<file path="src/rtl/serial_pkg.sv">
// Shared definitions for the serial pattern transmitter and its receive-side benches.
package serial_pkg;

  localparam int unsigned DEF_WIDTH = 8;
  localparam int unsigned DEF_REP_W = 4;
  localparam int unsigned DEF_CNT_W = 16;

  typedef enum logic {
    IDLE = 1'b0,
    SEND = 1'b1
  } state_t;

endpackage

</file>
<file path="src/rtl/sat_counter.sv">
// Saturating up-counter: counts inc pulses, holds at all-ones.
module sat_counter #(
  parameter int unsigned CNT_W = serial_pkg::DEF_CNT_W
) (
  input  logic             clk,
  input  logic             rst,
  input  logic             inc,
  output logic [CNT_W-1:0] q
);

  // Count increments, stopping at the maximum value.
  always_ff @(posedge clk) begin
    if (rst) begin
      q <= '0;
    end else if (inc && (q != '1)) begin
      q <= q + CNT_W'(1);
    end
  end

endmodule

</file>
<file path="src/rtl/serial_pattern_tx.sv">
// Serial pattern transmitter: sends a captured word MSB first, in_reps+1 times,
// with a one-cycle IDLE gap between requests and a saturating frame counter.
module serial_pattern_tx
  import serial_pkg::*;
#(
  parameter int unsigned WIDTH = DEF_WIDTH,
  parameter int unsigned REP_W = DEF_REP_W,
  parameter int unsigned CNT_W = DEF_CNT_W
) (
  input  logic             clk,
  input  logic             rst,
  input  logic             in_valid,
  output logic             in_ready,
  input  logic [WIDTH-1:0] in_data,
  input  logic [REP_W-1:0] in_reps,
  output logic             a,
  output logic             a_valid,
  output logic             busy,
  output logic             done,
  output logic [CNT_W-1:0] sent_count
);

  localparam int unsigned BCW = $clog2(WIDTH);

  state_t           state;
  logic [WIDTH-1:0] word;
  logic [BCW-1:0]   bit_cnt;
  logic [REP_W-1:0] rep_cnt;
  logic             last_bit;

  // The captured word is never shifted; bit_cnt selects the presented bit so
  // every repetition replays identical data.
  always_ff @(posedge clk) begin
    if (rst) begin
      state   <= IDLE;
      word    <= '0;
      bit_cnt <= '0;
      rep_cnt <= '0;
    end else begin
      case (state)
        IDLE: begin
          if (in_valid) begin
            word    <= in_data;
            rep_cnt <= in_reps;
            bit_cnt <= BCW'(WIDTH - 1);
            state   <= SEND;
          end
        end
        SEND: begin
          if (bit_cnt == '0) begin
            if (rep_cnt != '0) begin
              rep_cnt <= rep_cnt - REP_W'(1);
              bit_cnt <= BCW'(WIDTH - 1);
            end else begin
              state <= IDLE;
            end
          end else begin
            bit_cnt <= bit_cnt - BCW'(1);
          end
        end
        default: state <= IDLE;
      endcase
    end
  end

  // Outputs decoded purely from registered state.
  always_comb begin
    last_bit = (state == SEND) && (bit_cnt == '0);
    in_ready = (state == IDLE);
    a_valid  = (state == SEND);
    busy     = (state == SEND);
    a        = (state == SEND) && word[bit_cnt];
    done     = last_bit && (rep_cnt == '0);
  end

  sat_counter #(
    .CNT_W(CNT_W)
  ) u_frame_cnt (
    .clk (clk),
    .rst (rst),
    .inc (last_bit),
    .q   (sent_count)
  );

endmodule

</file>
<file path="config.mk">
export PLATFORM = asap7
export DESIGN_NAME = serial_pattern_tx
export DESIGN_NICKNAME = d
export VERILOG_FILES = /design/src/rtl/serial_pkg.sv /design/src/rtl/sat_counter.sv /design/src/rtl/serial_pattern_tx.sv
export SDC_FILE = /design/constraint.sdc
export NUM_CORES = 1
export LEC_CHECK = 0
export BUFFER_PORTS_ARGS = -buffer_cell BUFx2_ASAP7_75t_R
export CORE_MARGIN = 0.75
export CORE_UTILIZATION = 30
export CORNER = WC
export CTS_BUF_LIST = BUFx8_ASAP7_75t_R
export DETAILED_ROUTE_END_ITERATION = 10
export HOLD_SLACK_MARGIN = 10.0
export SYNTH_ARGS = -nofsm -noshare
export SYNTH_HDL_FRONTEND = slang
export SYNTH_SLANG_ARGS = --single-unit
</file>
<file path="constraint.sdc">
# times in ps, capacitances in fF
create_clock -name clk -period 886 [get_ports clk]
set_input_delay 44.3 -clock clk [delete_from_list [all_inputs] [get_ports clk]]
set_output_delay 44.3 -clock clk [all_outputs]
set_load 1 [all_outputs]
</file>
==> summary.md, run 1 <==
| Metric | Value |
|---|---|
| Mapped Nets | 211 |
| Average size of a mapped cell | 0.123 µm² |
| Layout Nets | 236 |
| Final Hold Viols | 0 |
| Cts repair resizes | 0 |
| Max Fclk | 2.25 GHz |
| Fin crit share | 50.2% |
| Slew HR | 42.7% |
| Layout area overhead | 18.0% |
| WHS Path Cells | 3 |
| Max_cap viols | 0 |
| Antenna Nets Post-Route | 0 |
| Slew @ Worst Pin | 183 ps |
| WHS Endpoint | u_frame_cnt.q[15]$_SDFFE_PP0P_ |
| Cell area after synthesis | 24.2 µm² |
| Hold_sp | rst |
| Startpoint types | register |
| Number of global-route vias before repair | 1590 |
| Longest Clk Path Bufs | 2 |
| Dpl cells | 279 |
| Overflow after GRT | 0 |
| Syn Inst Count | 196 |
| Peak VDD IR | 0.000722 V |
| Wire per inst | 1.45 µm |
| 1st-iter DRT viols | 23 |
| Initial Util | 30.2% |
| Reg2Reg Launch Point | bit_cnt[0]$_SDFFE_PP0P_ |
| Most common cell after layout, fill and taps aside | BUFx2 |
| Commonest cells after routing, fill and taps aside | 37 x BUFx2, 32 x DFFHQNx1, 30 x INVx1, 17 x NAND2x1, 17 x OA211x2 |
| GR Util M3 | 8.67% |
| I/O pins | 36 |
| Die H | 10.5 µm |
| Arrival @ worst endpoint | 400 ps |
| M2 usage in global routing | 10.6% |
| Leakage Power | 357 nW |
| Post-synth cell types | 29 |
| CTS buffer count | 5 |
| Pwr per Cell Area | 2930 nW/µm² |
| Share of post-route cells with drive strength above 1 | 40.3% |
| GR peak layer | M2 |
| Die ar. | 110 µm² |
| Hold WC Path Type | in -> reg |
| Synth Warn # | 1 |
| Overall routed net length | 415 µm |
| Standard-cell rows | 33 |
| Post-route insts no fill | 287 |
| Reg2reg end | u_frame_cnt.q[11]$_SDFFE_PP0P_ |
| Clock sinks | 32 |
| Seq/Total Area, Yosys | 38.6% |
| Final number of setup-violating endpoints | 0 |
| Reg2Reg Setup Slack | 453 ps |
| Clock Latency Late Sink | 66 ps |
| Yosys reg bits | 32 |
| Fin. max-slew vios | 0 |
| Post-Route Setup TNS | 0 ps |
| Crit end category | output port |
| CP Class | reg -> out |
| Reg2reg path depth | 5 |
| Clock slew at reported path FFs | 21 ps |
| Core area | 79.9 µm² |
| Die Wd | 10.5 µm |
| Clk_skew | 2.80 ps |
| Clk root buf | BUFx8 |
| M4 usage | 1.99% |
| Via count | 1654 |
| RSZ-0062 raised after global routing | false |
| First-pass GRT wire length | 677 µm |
| TritonRoute pass-1 iters | 2 |
| GRT Overall Usage | 4.80% |
| CP Max Fanout | 13 |
| DP Wirelength | 310 µm |
| Vias/cell | 5.76 |
| Buffers added on ports | 35 |
| Clock period minus final worst setup slack | 444 ps |
| CTS H-tree lvls | 2 |
| Outcome | finished clean |
| Largest net degree at the start of global routing | 22 |
| DRC violations left | 0 |
| Antenna diodes | 0 |
| WP data required | 842 ps |
| TritonCTS clock tree | done |
| RePlAce Congestion | 0.526 |
==> power by group <==
part / internal (mW) / switching (mW) / total (mW) / leakage, nW
sequential: 0.0362 / 0.00238 / 0.0386 / 85.1
clock: 0.0209 / 0.0113 / 0.0322 / 23.1
combinational: 0.00677 / 0.00558 / 0.0126 / 249
total: 0.0638 / 0.0193 / 0.0835 / 357
==> flip-flops by register name, summed over array words and instances, names as in the netlist <==
name / flops
rep_cnt: 4
a_valid: 1
word: 8
bit_cnt: 3
u_frame_cnt.q: 16
==> critical path, stage by stage, from the launching register on <==
cell      delay (ps)
DFFHQNx1         147
NAND2x1           27
OA211x2           57
OR3x1             46
AND3x1            27
BUFx2             30
==> per-layer routing <==
metal	routed length, µm	share of wire [%]	up-vias
M1	-	-	695
M2	185	45	869
M3	183	44	62
M4	23	5.5	28
M5	22	5.3	0
M6	0	0	0
M7	0	0	-
==> cell families (layout without fill, tap and decap cells) <==
logic type             count (synthesis)  in the layout  share of synthesized area (%)
buffers and inverters                 50             75                           11.9
XOR/XNOR                               4              4                           2.78
AND/OR/NAND/NOR                       67             67                           26.4
AO/OA/AOI/OAI                         43             43                           20.3
flip-flops                            32             32                           38.6
==> Yosys cell counts <==
master	instances	area, µm²
OR2x4	1	0.117
OA21x2	6	0.612
BUFx6f	1	0.146
XNOR2x1	2	0.350
OR5x1	3	0.350
OR2x2	9	0.787
BUFx2	17	1.24
OA211x2	17	1.98
AOI211x1	1	0.175
AND3x1	8	0.700
XNOR2x2	2	0.321
INVx1	30	1.31
AND3x2	1	0.102
NOR3x1	1	0.160
OAI21x1	10	1.17
DFFHQNx1	32	9.33
BUFx4f	1	0.117
AND4x1	1	0.102
INVx2	1	0.0583
AO21x1	3	0.262
NOR2x1	2	0.175
OR4x1	6	0.612
NAND2x1	17	1.49
AOI21x1	4	0.467
AND2x2	6	0.525
AO32x1	2	0.233
OR3x2	1	0.102
AND5x2	1	0.292
OR3x1	10	0.875
==> how the worst max path moves through the flow <==
stage | end | slack, ps | startpoint
4_1_cts | a | 438 | bit_cnt[0]$_SDFFE_PP0P_
2_1_floorplan | u_frame_cnt.q[11]$_SDFFE_PP0P_ | 457 | u_frame_cnt.q[1]$_SDFFE_PP0P_
6_report | a | 442 | bit_cnt[0]$_SDFFE_PP0P_
3_5_place_dp | u_frame_cnt.q[11]$_SDFFE_PP0P_ | 445 | bit_cnt[0]$_SDFFE_PP0P_
5_1_grt | a | 424 | bit_cnt[0]$_SDFFE_PP0P_
3_3_place_gp | u_frame_cnt.q[11]$_SDFFE_PP0P_ | 450 | bit_cnt[0]$_SDFFE_PP0P_
==> layout make-up <==
class                      count  area (µm²)
tap                           66        1.92
multi-input combinational    114        12.0
sequential                    32        9.33
fill                         405        51.4
clock buffer                   7        1.22
inverter                      31        1.37
timing repair buffer          37        2.70
==> timing repair <==
action                                 in CTS  in global routing
setup buffers                               0                  0
hold buffers                                1                  0
endpoints found under the hold margin       2                  0
==> per-stage QoR <==
step | utilization [%] | total power, mW | hold WS, ps | cell area, µm² | setup WS (ps)
after global placement | 34.1 | 0.0523 | 68.9 | 27.2 | 450
final | 35.7 | 0.0835 | 19.8 | 28.5 | 442
after floorplan | - | 0.0508 | 35.6 | 24.2 | 457
after global routing | 35.7 | 0.0861 | 19.5 | 28.5 | 424
after CTS | 35.7 | 0.0840 | 20.2 | 28.5 | 438
after detailed placement | 34.1 | 0.0523 | 69.5 | 27.2 | 445
(Power assumes the default switching activity.)
==> run 2, diff against run 1 <==
==> constraint.sdc (replaced) <==
# times in ps, capacitances in fF
create_clock -name clk -period 410 [get_ports clk]
set_input_delay 20.5 -clock clk [delete_from_list [all_inputs] [get_ports clk]]
set_output_delay 20.5 -clock clk [all_outputs]
set_load 1 [all_outputs]
==> run 2 against run 1 <==
  * Count of clock-buffer cells in the layout down 2
  * Final cell count grew 8.4%
  * First-iteration DRC count rose by 13%
  * Combinational power rose to 2.5 times the previous value
  * Critical endpoint unchanged
==> summary.md, run 2 (same netlist as run 1, synthesis figures left out) <==
| Metric | Value |
|---|---|
| Die H | 10.5 µm (unchanged) |
| GRT Overall Usage | 5.01% (was 4.80%) |
| First-pass GRT wire length | 718 µm (was 677 µm) |
| Longest Clk Path Bufs | 2 (unchanged) |
| Area of placed instances | 28.5 µm² (was 27.2 µm²) |
| DRC violations left | 0 (unchanged) |
| Dpl cells | 297 (was 279) |
| Max Fclk | 2.50 GHz |
| Clock sinks | 32 (unchanged) |
| Leakage Power | 386 nW (was 357 nW) |
| 1st-iter DRT viols | 26 (was 23) |
| Wire per inst | 1.40 µm (was 1.45 µm) |
| Vias/cell | 5.69 (was 5.76) |
| Share of post-route cells with drive strength above 1 | 46.1% (was 40.3%) |
| TritonRoute pass-1 iters | 2 (unchanged) |
| RePlAce Congestion | 0.515 (was 0.526) |
| Routed wl M3 | 183 µm (unchanged) |
| CTS H-tree lvls | 2 (unchanged) |
| Startpoint types | register (unchanged) |
| RSZ-0062 raised after global routing | false (unchanged) |
| Post-route insts no fill | 311 (was 287) |
| Clock period minus final worst setup slack | 400 ps |
| M4 WL post-DR | 36 µm (was 23 µm) |
| Largest net degree at the start of global routing | 24 (was 22) |
| Pwr per Cell Area | 5900 nW/µm² (was 2930 nW/µm²) |
| Design area | 30.2 µm² (was 28.5 µm²) |
| CP Max Fanout | 12 (was 13) |
| DP Wirelength | 323 µm (was 310 µm) |
| Pwr Total | 0.178 mW (was 0.0835 mW) |
| WP data required | 390 ps (was 842 ps) |
| Max reg flops | 16 (unchanged) |
| Outcome | finished clean (unchanged) |
| Core area | 79.9 µm² (unchanged) |
| Dpl ws | 16.9 ps (was 445 ps) |
| Fin crit share | 97.5% |
| Clock slew at reported path FFs | 22 ps (was 21 ps) |
| TritonCTS clock tree | done (unchanged) |
| Final Hold Viols | 0 (unchanged) |
| Slew @ Worst Pin | 88.3 ps (was 183 ps) |
| Die ar. | 110 µm² (unchanged) |
| Highest routed metal layer | M5 (unchanged) |
| M2 wire length | 198 µm (was 185 µm) |
| Final number of setup-violating endpoints | 0 (unchanged) |
| Slew HR | 72.4% (was 42.7%) |
| Hold_sp | in_reps[0] (was rst) |
| Layout Nets | 259 (was 236) |
| Fin. max-slew vios | 0 (unchanged) |
| Fillers | 388 (was 405) |
| Clk_skew | 4.18 ps (was 2.80 ps) |
| Worst Setup SP | bit_cnt[0]$_SDFFE_PP0P_ (unchanged) |
| Top reg by flops | u_frame_cnt.q (unchanged) |
| Reg2Reg Launch Point | u_frame_cnt.q[3]$_SDFFE_PP0P_ (was bit_cnt[0]$_SDFFE_PP0P_) |
| Antenna diodes | 0 (unchanged) |
| Arrival @ worst endpoint | 379 ps (was 400 ps) |
| CP Class | reg -> out (unchanged) |
| Standard-cell rows | 33 (unchanged) |
| Max_cap viols | 0 (unchanged) |
| Via count | 1770 (was 1654) |
| Commonest cells after routing, fill and taps aside | 57 x BUFx2, 32 x DFFHQNx1, 30 x INVx1, 17 x NAND2x1, 17 x OA211x2 (was 37 x BUFx2, 32 x DFFHQNx1, 30 x INVx1, 17 x NAND2x1, 17 x OA211x2) |
| Antenna Nets Post-Route | 0 (unchanged) |
| Buffers added on ports | 35 (unchanged) |
| Clk root buf | BUFx8 (unchanged) |
| I/O pins | 36 (unchanged) |
| Largest regs | u_frame_cnt.q (16), word (8), rep_cnt (4) (unchanged) |
| Clock Latency Late Sink | 68 ps (was 66 ps) |
| Layout area overhead | 24.8% (was 18.0%) |
| Most common cell after layout, fill and taps aside | BUFx2 (unchanged) |
| Overall routed net length | 434 µm (was 415 µm) |
| Core Util, Final | 37.8% (was 35.7%) |
| Initial Util | 30.2% (unchanged) |
| Setup WS post-layout | 10.4 ps (was 442 ps) |
| Die Wd | 10.5 µm (unchanged) |
| Number of global-route vias before repair | 1708 (was 1590) |
| Overflow after GRT | 0 (unchanged) |
| Hold WC Path Type | in -> reg (unchanged) |
| Peak VDD IR | 0.00161 V (was 0.000722 V) |
| Crit end category | output port (unchanged) |
| Post-CTS Setup Repair Bufs | 0 (unchanged) |
| CTS buffer count | 5 (unchanged) |
-- run 2: cell types whose count changed in the layout (fill, tap and decap cells not counted), sizes merged --
cell	delta
BUF	+21
INV	+3
-- run 2: worst paths after layout --
path / end / slack [ps] / depth (start not counted)
max: a / 10 / 6
min: rep_cnt[0]$_SDFFE_PP0P_ / 11 / 3
max reg2reg: u_frame_cnt.q[11]$_SDFFE_PP0P_ / 21 / 5
min reg2reg: u_frame_cnt.q[15]$_SDFFE_PP0P_ / 103 / 2
-- run 2: area by class of cell --
class / count / area [µm²] / share of cell area (%)
Multi-Input combinational cell: 114 / 12.0 / 39.7
Sequential cell: 32 / 9.33 / 30.9
Timing Repair Buffer: 60 / 4.42 / 14.7
Tap cell: 66 / 1.92 / 6.38
Inverter: 31 / 1.37 / 4.55
Clock buffer: 5 / 0.875 / 2.90
Clock inverter: 3 / 0.277 / 0.919
-- run 2: timing repair --
action,in CTS,in global routing
resized for setup,1,0
hold buffers,6,0
setup endpoints to repair,1,0
endpoints found under the hold margin,6,0
-- run 2: worst max-delay path: stages (launching register included) --
cell	delay, ps
DFFHQNx1	84
BUFx3	54
NAND2x1	19
OA211x2	54
OR3x1	45
AND3x1	26
BUFx2	30
-- run 2: routing by layer --
metal / vias to the layer above / GRT usage [%]
M1: 742 / -
M2: 922 / 11.9
M3: 84 / 8.61
M4: 22 / 2.21
M5: 0 / 2.07
M6: 0 / 0
M7: - / 0
-- run 2: stage by stage --
step           setup TNS, ps  hold slack, ps
6_report                   0            11.1
3_3_place_gp               0            46.5
5_1_grt                    0            11.2
2_1_floorplan          -16.6            11.8
3_5_place_dp               0            47.1
4_1_cts                    0            10.7
-- run 2: report_power, final --
group | internal, mW | switching (mW) | leakage, nW
Clock | 0.0356 | 0.0298 | 21.1
Combinational | 0.0164 | 0.0151 | 280
Sequential | 0.0780 | 0.00276 | 85.1
Total | 0.130 | 0.0476 | 386
==> run 3, diff against run 2 <==
--- a/config.mk
+++ b/config.mk
@@ -5,12 +5,12 @@
 export SDC_FILE = /design/constraint.sdc
 export NUM_CORES = 1
 export LEC_CHECK = 0
-export BUFFER_PORTS_ARGS = -buffer_cell BUFx2_ASAP7_75t_R
 export CORE_MARGIN = 0.75
 export CORE_UTILIZATION = 30
 export CORNER = WC
 export CTS_BUF_LIST = BUFx8_ASAP7_75t_R
 export DETAILED_ROUTE_END_ITERATION = 10
+export DONT_BUFFER_PORTS = 1
 export HOLD_SLACK_MARGIN = 10.0
 export SYNTH_ARGS = -nofsm -noshare
 export SYNTH_HDL_FRONTEND = slang
==> run 3 against run 2 <==
  * First-iteration DRC count is 38% lower
  * Clock power decreased by 4.7%
  * Non-clock buffer count fell by 22
  * Design area down 5.6%
  * Combinational power down 4%
  * Critical path depth is the same
  * Routed wire length grew 0.23%
  * Largest power group unchanged
  * Core utilization decreased by 2.1 points
==> summary.md, run 3 (same netlist as run 1, synthesis figures left out) <==
| Metric | Value |
|---|---|
| CP delay by family, top | simple AND/OR/NAND/NOR gates (unchanged) |
| CP bufs+invs | 1 (was 2) |
| 1st-iter DRT viols | 16 (was 26) |
| Cts repair resizes | 0 (was 1) |
| Critical path's slowest cell | DFFHQNx1 (unchanged) |
| Leakage Power | 345 nW (was 386 nW) |
| Overall routed net length | 435 µm (was 434 µm) |
| DRC violations left | 0 (unchanged) |
| Setup WS post-layout | 16.7 ps (was 10.4 ps) |
| Clock period minus final worst setup slack | 393 ps (was 400 ps) |
| TritonRoute pass-1 iters | 3 (was 2) |
| Longest Clk Path Bufs | 2 (unchanged) |
| Clock slew at reported path FFs | 23 ps (was 22 ps) |
| Die ar. | 110 µm² (unchanged) |
| Core area | 79.9 µm² (unchanged) |
| Die Wd | 10.5 µm (unchanged) |
| Most common cell after layout, fill and taps aside | BUFx2 (unchanged) |
| Crit-path max cell delay | 92 ps (was 84 ps) |
| Initial Util | 30.2% (unchanged) |
| I/O pins | 36 (unchanged) |
| Peak VDD IR | 0.00196 V (was 0.00161 V) |
| Dpl ws | 11.2 ps (was 16.9 ps) |
| Standard-cell rows | 33 (unchanged) |
| Final Hold Viols | 0 (unchanged) |
| Post-CTS Setup Repair Bufs | 0 (unchanged) |
| Hold WC Path Type | in -> reg (unchanged) |
| Arrival @ worst endpoint | 446 ps (was 379 ps) |
| CTS buffer count | 5 (unchanged) |
| Crit end category | register (was output port) |
| Buffers added on ports | 0 (was 35) |
| Final number of setup-violating endpoints | 0 (unchanged) |
| Antenna Nets Post-Route | 0 (unchanged) |
| Antenna diodes | 0 (unchanged) |
| RSZ-0062 raised after global routing | false (unchanged) |
| Slew @ Worst Pin | 164 ps (was 88.3 ps) |
| Clk root buf | BUFx8 (unchanged) |
| Commonest cells after routing, fill and taps aside | 37 x BUFx2, 32 x DFFHQNx1, 30 x INVx1, 17 x NAND2x1, 17 x OA211x2 (was 57 x BUFx2, 32 x DFFHQNx1, 30 x INVx1, 17 x NAND2x1, 17 x OA211x2) |
| Fin. max-slew vios | 0 (unchanged) |
| Clk_skew | 3.64 ps (was 4.18 ps) |
| First-pass GRT wire length | 710 µm (was 718 µm) |
| Startpoint types | register (unchanged) |
| Fin crit share | 95.9% (was 97.5%) |
| Largest regs | u_frame_cnt.q (16), word (8), rep_cnt (4) (unchanged) |
| DP Wirelength | 325 µm (was 323 µm) |
| Via count | 1667 (was 1770) |
| Wire per inst | 1.51 µm (was 1.40 µm) |
| Top reg by flops | u_frame_cnt.q (unchanged) |
| Critical path, cell by cell | OR5x1 -> OR2x4 -> OR2x2 -> OR3x1 -> AOI21x1 -> BUFx2 (was BUFx3 -> NAND2x1 -> OA211x2 -> OR3x1 -> AND3x1 -> BUFx2) |
| Vias/cell | 5.77 (was 5.69) |
| CTS H-tree lvls | 2 (unchanged) |
| Slew HR | 48.6% (was 72.4%) |
| Clock Latency Late Sink | 68 ps (about the same) |
| Dpl cells | 264 (was 297) |
| Clock sinks | 32 (unchanged) |
| WP data required | 462 ps (was 390 ps) |
| CP Max Fanout | 5 (was 12) |
| GRT Overall Usage | 5.03% (was 5.01%) |
| RePlAce Congestion | 0.519 (was 0.515) |
| Max Fclk | 2.54 GHz (was 2.50 GHz) |
| Post-route insts no fill | 289 (was 311) |
| Largest net degree at the start of global routing | 17 (was 24) |
| Layout area overhead | 17.8% (was 24.8%) |
| Max_cap viols | 0 (unchanged) |
| Post-Route Setup TNS | 0 ps (unchanged) |
| Outcome | finished clean (unchanged) |
| Number of global-route vias before repair | 1594 (was 1708) |
| Max reg flops | 16 (unchanged) |
| Layout Nets | 237 (was 259) |
| Hold WS | 10.9 ps (was 11.1 ps) |
| Share of post-route cells with drive strength above 1 | 40.8% (was 46.1%) |
| Pwr per Cell Area | 6100 nW/µm² (was 5900 nW/µm²) |
| Overflow after GRT | 0 (unchanged) |
| CP Class | reg -> reg (was reg -> out) |
| Die H | 10.5 µm (unchanged) |
| TritonCTS clock tree | done (unchanged) |
## run 3: final timing paths
path	from	endpoint	slack (ps)	cells after the start
worst max-delay path	u_frame_cnt.q[10]$_SDFFE_PP0P_	u_frame_cnt.q[15]$_SDFFE_PP0P_	17	6
worst min-delay path	rst	u_frame_cnt.q[8]$_SDFFE_PP0P_	11	3
worst max register to register	u_frame_cnt.q[10]$_SDFFE_PP0P_	u_frame_cnt.q[15]$_SDFFE_PP0P_	17	6
worst min register to register	u_frame_cnt.q[6]$_SDFFE_PP0P_	u_frame_cnt.q[6]$_SDFFE_PP0P_	104	2
## run 3: timing repair
| item | in CTS | in global routing |
|---|---|---|
| endpoints found under the hold margin | 11 | 0 |
| setup endpoints to repair | 0 | 1 |
| hold buffers | 17 | 0 |
## run 3: layout make-up
| type | instances | area (µm²) |
|---|---|---|
| fillers | 414 | 51.4 |
| multi-input cells | 114 | 12.0 |
| flip-flops and latches | 32 | 9.33 |
| repair buffers | 38 | 2.78 |
| well taps | 66 | 1.92 |
| inverters | 31 | 1.37 |
| clock buffers | 5 | 0.875 |
| clock inverters | 3 | 0.219 |
## run 3: through the flow
step	area (µm²)	util, %	total power, mW
floorplan	24.2	-	0.110
global placement	26.1	32.7	0.111
detailed placement	26.1	32.7	0.111
CTS	28.5	35.6	0.175
global route	28.5	35.6	0.180
finish	28.5	35.6	0.174
## run 3: tightest hold or removal path: cells and delay by family
kind	cells	cell delay, ps
buffers and inverters	1	41
AOI/OAI and AO/OA	2	36
## run 3: power by group
group          internal, mW  total (mW)  switching (mW)
clock network        0.0346      0.0623          0.0276
registers            0.0781      0.0806         0.00245
logic                0.0154      0.0306          0.0150
total                 0.128       0.174          0.0451
## run 3: routing by layer
layer | global-route usage [%] | wire length [µm] | vias to the layer above
M4 | 2.54 | 37 | 25
M1 | - | - | 699
M6 | 0 | 0 | 0
M2 | 11.6 | 199 | 869
M7 | 0 | 0 | -
M5 | 1.80 | 14 | 0
M3 | 8.84 | 183 | 74
